<file path="src/rtl/serial_adder_pkg.sv">
// Shared types for the bit-serial adder.
// The state encoding is fixed so that it stays stable across the
// serial_adder top and anything else that observes its state.
package serial_adder_pkg;

  typedef enum logic [1:0] {
    IDLE = 2'd0,
    ADD  = 2'd1,
    DONE = 2'd2
  } state_t;

endpackage

</file>
<file path="src/rtl/serial_adder_full_adder_cell.sv">
// One-bit full adder built from two half adders and an OR gate.
// This is the only arithmetic in the serial adder; it is evaluated once per
// clock on the LSBs of the operand shift registers.

module half_adder (
  input  logic a,
  input  logic b,
  output logic s,
  output logic c
);

  assign s = a ^ b;
  assign c = a & b;

endmodule

module full_adder_cell (
  input  logic a,
  input  logic b,
  input  logic cin,
  output logic s,
  output logic cout
);

  logic s0;
  logic c0;
  logic c1;

  // First half adder combines the operand bits.
  half_adder u_ha0 (
    .a (a),
    .b (b),
    .s (s0),
    .c (c0)
  );

  // Second half adder folds in the incoming carry.
  half_adder u_ha1 (
    .a (s0),
    .b (cin),
    .s (s),
    .c (c1)
  );

  // Only one of the two half adders can generate a carry at a time.
  assign cout = c0 | c1;

endmodule

</file>
<file path="src/rtl/serial_adder.sv">
// Bit-serial, LSB-first adder for two WIDTH-bit operands.
// Operands are accepted with a valid/ready handshake, one sum bit is produced
// per clock, and the registered result is offered with a second valid/ready
// handshake. Define SERIAL_ADDER_CIN_EN to add a carry_in port that seeds the
// carry flip-flop at the accept edge, allowing chained multi-word addition.

module serial_adder
  import serial_adder_pkg::*;
#(
  parameter int WIDTH = 8
) (
  input  logic             clk,
  input  logic             rst_n,
  input  logic             in_valid,
  output logic             in_ready,
  input  logic [WIDTH-1:0] a,
  input  logic [WIDTH-1:0] b,
`ifdef SERIAL_ADDER_CIN_EN
  input  logic             carry_in,
`endif
  output logic             out_valid,
  input  logic             out_ready,
  output logic [WIDTH-1:0] sum,
  output logic             carry_out,
  output logic             busy
);

  localparam int CNT_W = $clog2(WIDTH);
  localparam logic [CNT_W-1:0] LAST_CNT = CNT_W'(WIDTH - 1);

  state_t           state;
  state_t           state_next;

  logic [WIDTH-1:0] a_sh;
  logic [WIDTH-1:0] b_sh;
  logic [WIDTH-1:0] sum_sh;
  logic [WIDTH-1:0] sum_q;
  logic             carry_q;
  logic             carry_out_q;
  logic [CNT_W-1:0] count;

  logic             bit_s;
  logic             bit_c;
  logic             carry_init;
  logic             accept;
  logic             last_bit;

`ifdef SERIAL_ADDER_CIN_EN
  assign carry_init = carry_in;
`else
  assign carry_init = 1'b0;
`endif

  assign accept   = in_valid && in_ready;
  assign last_bit = (count == LAST_CNT);

  // The single adder cell always looks at the current LSBs and the carry FF.
  full_adder_cell u_fa (
    .a    (a_sh[0]),
    .b    (b_sh[0]),
    .cin  (carry_q),
    .s    (bit_s),
    .cout (bit_c)
  );

  // State register; reset drops any operation in progress.
  always_ff @(posedge clk or negedge rst_n) begin
    if (!rst_n) begin
      state <= IDLE;
    end else begin
      state <= state_next;
    end
  end

  // Next-state and handshake outputs, decoded purely from the current state.
  always_comb begin
    state_next = state;
    in_ready   = 1'b0;
    out_valid  = 1'b0;
    busy       = 1'b0;
    case (state)
      IDLE: begin
        in_ready = 1'b1;
        if (in_valid) begin
          state_next = ADD;
        end
      end
      ADD: begin
        busy = 1'b1;
        if (last_bit) begin
          state_next = DONE;
        end
      end
      DONE: begin
        out_valid = 1'b1;
        if (out_ready) begin
          state_next = IDLE;
        end
      end
      default: begin
        state_next = IDLE;
      end
    endcase
  end

  // Operand load, per-bit shifting, and result capture on the final bit.
  always_ff @(posedge clk or negedge rst_n) begin
    if (!rst_n) begin
      a_sh        <= '0;
      b_sh        <= '0;
      sum_sh      <= '0;
      sum_q       <= '0;
      carry_q     <= 1'b0;
      carry_out_q <= 1'b0;
      count       <= '0;
    end else if (accept) begin
      a_sh    <= a;
      b_sh    <= b;
      sum_sh  <= '0;
      carry_q <= carry_init;
      count   <= '0;
    end else if (state == ADD) begin
      a_sh    <= {1'b0, a_sh[WIDTH-1:1]};
      b_sh    <= {1'b0, b_sh[WIDTH-1:1]};
      sum_sh  <= {bit_s, sum_sh[WIDTH-1:1]};
      carry_q <= bit_c;
      if (last_bit) begin
        sum_q       <= {bit_s, sum_sh[WIDTH-1:1]};
        carry_out_q <= bit_c;
        count       <= '0;
      end else begin
        count <= count + CNT_W'(1);
      end
    end
  end

  assign sum       = sum_q;
  assign carry_out = carry_out_q;

endmodule

</file>
<file path="config.mk">
export PLATFORM = ihp-sg13g2
export DESIGN_NAME = serial_adder
export DESIGN_NICKNAME = d
export VERILOG_FILES = /design/src/rtl/serial_adder_pkg.sv /design/src/rtl/serial_adder_full_adder_cell.sv /design/src/rtl/serial_adder.sv
export SDC_FILE = /design/constraint.sdc
export NUM_CORES = 1
export LEC_CHECK = 0
export BUFFER_PORTS_ARGS = -buffer_cell sg13g2_buf_2
export CORE_MARGIN = 20
export CORE_UTILIZATION = 55
export CTS_CLUSTER_SIZE = 8
export DETAILED_ROUTE_END_ITERATION = 16
export PLACE_DENSITY = 0.83
export SLEW_MARGIN = 20
export SYNTH_ARGS = -nofsm -noshare
export SYNTH_HDL_FRONTEND = slang
export SYNTH_SLANG_ARGS = --single-unit
</file>
<file path="constraint.sdc">
create_clock -name clk -period 1 [get_ports clk]
set_input_delay 0 -clock clk [delete_from_list [all_inputs] [get_ports clk]]
set_output_delay 0 -clock clk [all_outputs]
set_load 0.01 [all_outputs]
</file>
==> impl_metrics.py, run 1 <==
metrics = {
    "setup_path": {
        "worstSetupPathType": "reg2out",
        "crit_fanout": 8,
        "critPathRequiredTime_ns": 1.00,
        "start_kind": "flop",
        "crit_path_end_kind": "output pin",
        "worstPathArrival_ns": 0.92,
        "regToRegStartpoint": "state[0]",
        "startpoint": "state[0]",
    },
    "pwr": {
        "p_int_mw": 3.94,
        "vdd_drop_max_mv": 14.5,
        "seqPwrFrac": 0.613,
        "p_leak_nw": 124,
        "clkPwrFrac": 0.126,
        "combPwrFrac": 0.261,
        "p_switching_mw": 1.24,
        "switching_share": 0.240,
        "power_per_cell_area_mw_per_mm2": 1340,
    },
    "placement": {
        "dpl.hpwl_um": 4320,
        "dpl.cell_count": 204,
        "port_buffers": 31,
        "place.gp.congestion": 0.545,
    },
    "cells_and_area": {
        "diodes": 0,
        "nFillCells": 232,
        "final_nets": 247,
        "layout-drive-gt1-share": 0.225,
        "final_cells": 227,
        "multi_input_area_sq_mm": 0.00112,
        "area_delta_synth_final_pct": 23.8,
        "regArea_sq_mm": 0.00186,
    },
    "timing": {
        "setup_violations": 0,
        "worstMarginPinSlew_ns": 0.348,
        "hold_viol": 0,
        "fmax_mhz": 1090,
        "slew_headroom": 0.861,
        "drv_slew": 0,
        "finalHoldWorstSlack_ns": 0.0142,
        "fin_skew_ns": 0.00576,
        "finalCritPeriodShare": 0.920,
        "post-route-min-period_ns": 0.920,
        "drv_fanout": 0,
    },
    "drt": {
        "metal3_length_um": 2510,
        "drt-pass1-iter-count": 4,
        "wirelength_um": 5830,
        "vias_per_cell": 6.44,
        "highest_layer": "Metal4",
        "wl_metal4_um": 255,
        "drt-metal2-wl_um": 3060,
        "drtIter0Drc": 121,
        "drc": 0,
        "postRouteAntennaNets": 0,
        "wl_per_cell_um": 25.7,
        "vias": 1461,
    },
    "logic_synthesis": {
        "syn_inst": 157,
        "netlist_area_sq_mm": 0.00311,
        "synthTopCellsByArea": "dfrbpq_1, o21ai_1, a22oi_1",
        "synth_seq_cells": 38,
        "synth_top_cell_area_share": 0.598,
        "synth_nets": 177,
        "yosysWarnings": 1,
        "avgSynthCellArea_sq_um": 19.8,
        "yosysTopAreaCell": "dfrbpq_1",
        "synth.distinct_cells": 23,
        "ys_seq_area_frac": 0.598,
    },
    "outcome": {
        "status": "finished, final reports clean",
    },
    "hold_path": {
        "hp-start": "b[6]",
        "hp-class": "in2reg",
    },
    "job": {
        "max_cap_viol_count": 0,
    },
    "floorplanning": {
        "coreArea_sq_mm": 0.00538,
        "taps": 0,
        "die_w_um": 115,
        "start_util": 0.579,
        "rows": 19,
        "ioPinCount": 32,
        "die_h_um": 115,
        "die_area_sq_mm": 0.0133,
    },
    "cts": {
        "h-tree-depth": 3,
        "clockBufferDepth": 2,
        "clk-insertion-delay-late_ns": 0.22,
        "cts_tree": "done",
        "path_clk_slew_ns": 0.04,
        "clock_sinks": 38,
        "numCtsBuffers": 9,
        "cts_root_buf": "buf_4",
    },
    "global_routing": {
        "overflow": 0,
        "first_global_vias": 1455,
        "antenna_found_initial": 0,
        "grt_first_pass_wirelength_um": 9170,
        "grt_use_total": 0.0625,
        "grt_max_degree": 9,
    },
}
==> critical path: stages, from the launching register on <==
cell and delay [ns]:
dfrbpq_1 0.24, nor2b_2 0.14, buf_4 0.12, buf_4 0.12
buf_2 0.09
==> power groups by stage <==
stage	clock network, mW	registers (mW)	logic (mW)
after floorplan	0	3.14	0.879
after global placement	0	3.17	1.24
after detailed placement	0	3.20	1.29
after CTS	0.674	3.18	1.32
after global routing	0.732	3.23	1.48
final	0.652	3.17	1.35
==> Yosys cell counts (all sizes together) <==
cell / count
nand2b: 2
buf: 10
and3: 1
nor2b: 5
and2: 6
xnor2: 1
nor2: 4
a21o: 8
xor2: 1
nand2: 5
a21oi: 3
nand3: 1
or2: 2
a22oi: 20
nand3b: 1
o21ai: 33
mux2: 11
dfrbpq: 38
inv: 5
==> final cells by class <==
type	count	area share
Multi-Input combinational cell	104	0.291
Clock buffer	9	0.0339
Timing Repair Buffer	69	0.182
Clock inverter	2	0.00282
Sequential cell	38	0.484
Inverter	5	0.00706
==> cell families (layout without fill, tap and decap cells) <==
group           after synthesis  in the layout  synth area share
mux                          11             11            0.0642
simple gates                 27             27            0.0793
buf+inv                      15             85            0.0414
flops                        38             38             0.598
compound gates               64             64             0.207
xor+xnor                      2              2           0.00933
==> per-stage QoR <==
stage          cell area (sq um)  utilization  power, mW  setup slack (ns)  TNS (ns)
3_5_place_dp                3510        0.653       4.49            0.0975         0
4_1_cts                     3820        0.710       5.17            0.0175         0
3_3_place_gp                3510        0.653       4.41             0.139         0
2_1_floorplan               3110            -       4.02             0.239         0
6_report                    3850        0.717       5.18            0.0801         0
5_1_grt                     3850        0.717       5.44          -0.00272  -0.00272
==> layer usage <==
| layer | up-vias | track usage |
|---|---|---|
| Metal1 | 736 | - |
| Metal2 | 666 | 0.166 |
| Metal3 | 59 | 0.0937 |
| Metal4 | 0 | 0 |
| Metal5 | - | 0 |
==> cells in the final DEF, fill, tap and decap left out <==
cell,n
inv_1,7
nor2b_1,3
a21oi_1,3
a22oi_1,20
o21ai_1,33
nand3_1,1
xor2_1,1
buf_2,34
buf_1,20
buf_4,12
buf_8,1
and3_1,1
or2_1,2
nor2b_2,2
dlygate4sd3_1,11
xnor2_1,1
and2_1,6
nand2_2,1
dfrbpq_2,1
nand3b_1,1
dfrbpq_1,37
nand2b_1,2
nor2_1,4
nand2_1,4
a21o_1,8
mux2_1,11
==> final timing paths <==
kind                       slack (ns)  endpoint  cells after the start
max in group asynchronous        0.28    sum[1]                      4
max reg2reg                      0.08   b_sh[2]                      3
min                              0.01   b_sh[6]                      3
min reg2reg                      0.30   b_sh[5]                      2
max                              0.08      busy                      4
min in group asynchronous        0.38   a_sh[7]                      2
==> registers in the layout, summed over array words and instances (netlist names) <==
register and count:
a_sh 8, b_sh 8, sum 8, sum_sh 7, count 3, state 2, carry_out 1, carry_q 1
==> what timing repair did <==
action                                  CTS  global route
hold endpoints to repair                 10             1
setup buffers                             0             1
endpoints found under the setup margin    1             2
hold buffers                             10             1
resized for setup                         1             3
Power figures use the tool's default switching activity.
==> inputs of run 2 (changes only) <==
GPL_TIMING_DRIVEN = 0   (was unset)
==> run 2 against run 1 <==
Die area did not move. Critical path type is now reg2reg. Total power rose by 5.0%. Critical endpoint is now carry_out. Setup slack got worse by 0.032 ns. Highest routed layer unchanged.
==> impl_metrics.py, run 2 (synthesis results as in run 1) <==
metrics = {
    "outcome": {
        "status": "finished, final reports clean",
    },
    "setup_path": {
        "regToRegStartpoint": "count[2]",
        "worstSetupPathType": "reg2reg",
        "startpoint": "count[2]",
        "start_kind": "flop",
        "r2r-end": "carry_out",
        "crit_fanout": 8,
        "critPathRequiredTime_ns": 1.10,
        "r2r_slack_ns": 0.05,
        "worstPathArrival_ns": 1.06,
        "crit_path_end_kind": "flop",
        "crit_path_end": "carry_out",
        "r2r_cells": 5,
    },
    "global_routing": {
        "overflow": 0,
        "antenna_found_initial": 0,
        "first_global_vias": 1484,
        "grt_use_total": 0.0681,
        "grt_first_pass_wirelength_um": 9940,
        "grt_max_degree": 9,
    },
    "job": {
        "max_cap_viol_count": 0,
    },
    "placement": {
        "port_buffers": 31,
        "place.gp.congestion": 0.548,
        "dpl.hpwl_um": 4600,
        "dp_slack_ns": -0.268,
    },
    "cells_and_area": {
        "multi_input_area_sq_mm": 0.00113,
        "final_nets": 252,
        "area_delta_synth_final_pct": 29.2,
        "final_common_cell": "buf_2",
        "final_util": 0.747,
        "nFillCells": 214,
        "diodes": 0,
        "layout_common_cells": "buf_2, dfrbpq_1, o21ai_1",
        "regArea_sq_mm": 0.00187,
        "layout-drive-gt1-share": 0.280,
    },
    "drt": {
        "vias_per_cell": 6.59,
        "drc": 0,
        "drtIter0Drc": 135,
        "wirelength_um": 6420,
        "drt-metal2-wl_um": 3520,
        "metal3_length_um": 2690,
        "postRouteAntennaNets": 0,
        "wl_per_cell_um": 27.7,
        "wl_metal4_um": 213,
        "drt-pass1-iter-count": 4,
        "vias": 1528,
    },
    "timing": {
        "fmax_mhz": 1050,
        "drv_fanout": 0,
        "slew_headroom": 0.852,
        "setup_violations": 0,
        "finalHoldWorstSlack_ns": 0.0181,
        "final.setup.tns_ns": 0,
        "setup_ws_ns": 0.0476,
        "hold_viol": 0,
        "drv_slew": 0,
        "worstMarginPinSlew_ns": 0.371,
        "post-route-min-period_ns": 0.952,
        "rsz0062_at_grt": "true",
        "finalCritPeriodShare": 0.952,
        "fin_skew_ns": 0.00550,
    },
    "pwr": {
        "p_leak_nw": 122,
        "power_per_cell_area_mw_per_mm2": 1350,
        "p_total_mw": 5.44,
        "vdd_drop_max_mv": 9.47,
    },
    "floorplanning": {
        "start_util": 0.579,
        "rows": 19,
        "coreArea_sq_mm": 0.00538,
        "die_area_sq_mm": 0.0133,
        "ioPinCount": 32,
        "die_w_um": 115,
        "die_h_um": 115,
        "taps": 0,
    },
    "hold_path": {
        "hp-class": "in2reg",
    },
    "cts": {
        "clockBufferDepth": 2,
        "clock_sinks": 38,
        "cts_root_buf": "buf_4",
        "path_clk_slew_ns": 0.04,
        "clk-insertion-delay-late_ns": 0.22,
        "h-tree-depth": 3,
        "cts_tree": "done",
        "numCtsBuffers": 9,
    },
}
-- run 2: worst max-delay path, cell delays in order, from the launching register on --
cell and delay, ns:
dfrbpq_1 0.22, and3_2 0.19, nand2_2 0.06, buf_4 0.08
buf_2 0.13, mux2_1 0.16
-- run 2: worst min path at each step --
stage	from	to	slack, ns	cells after the start
2_1_floorplan	rst_n	a_sh[0]	0.1	0
3_3_place_gp	b[7]	b_sh[7]	0.18	3
3_5_place_dp	out_ready	state[1]	0.19	3
4_1_cts	a[4]	a_sh[4]	0.001	3
5_1_grt	b[1]	b_sh[1]	0.02	3
6_report	b[1]	b_sh[1]	0.02	3
-- run 2: through the flow --
step / area [sq um] / cells
after global placement: 3390 / 188
final: 4020 / 232
after CTS: 3970 / 231
after floorplan: 3110 / 157
after detailed placement: 3520 / 205
after global routing: 4020 / 232
-- run 2: what timing repair did --
action	4_1_cts	5_1_grt
gates cloned	0	0
endpoints found under the setup margin	35	18
hold endpoints to repair	10	1
gates resized for setup	17	10
hold buffers	10	1
setup buffers	5	1
-- run 2: where the power goes --
group	internal, mW	switching, mW
logic	0.860	0.722
clock network	0.335	0.337
registers	2.90	0.280
-- run 2: layer usage --
| metal | GRT usage | part of all wire |
|---|---|---|
| Metal2 | 0.186 | 0.55 |
| Metal3 | 0.0982 | 0.42 |
| Metal4 | 0 | 0.033 |
| Metal5 | 0 | 0 |
-- run 2: layout make-up --
| cell class | instances | share of cell area |
|---|---|---|
| Multi-Input combinational cell | 104 | 0.281 |
| Timing Repair Buffer | 65 | 0.183 |
| Clock buffer | 9 | 0.0325 |
| Sequential cell | 38 | 0.465 |
| Buffer | 9 | 0.0289 |
| Inverter | 5 | 0.00722 |
| Clock inverter | 2 | 0.00271 |
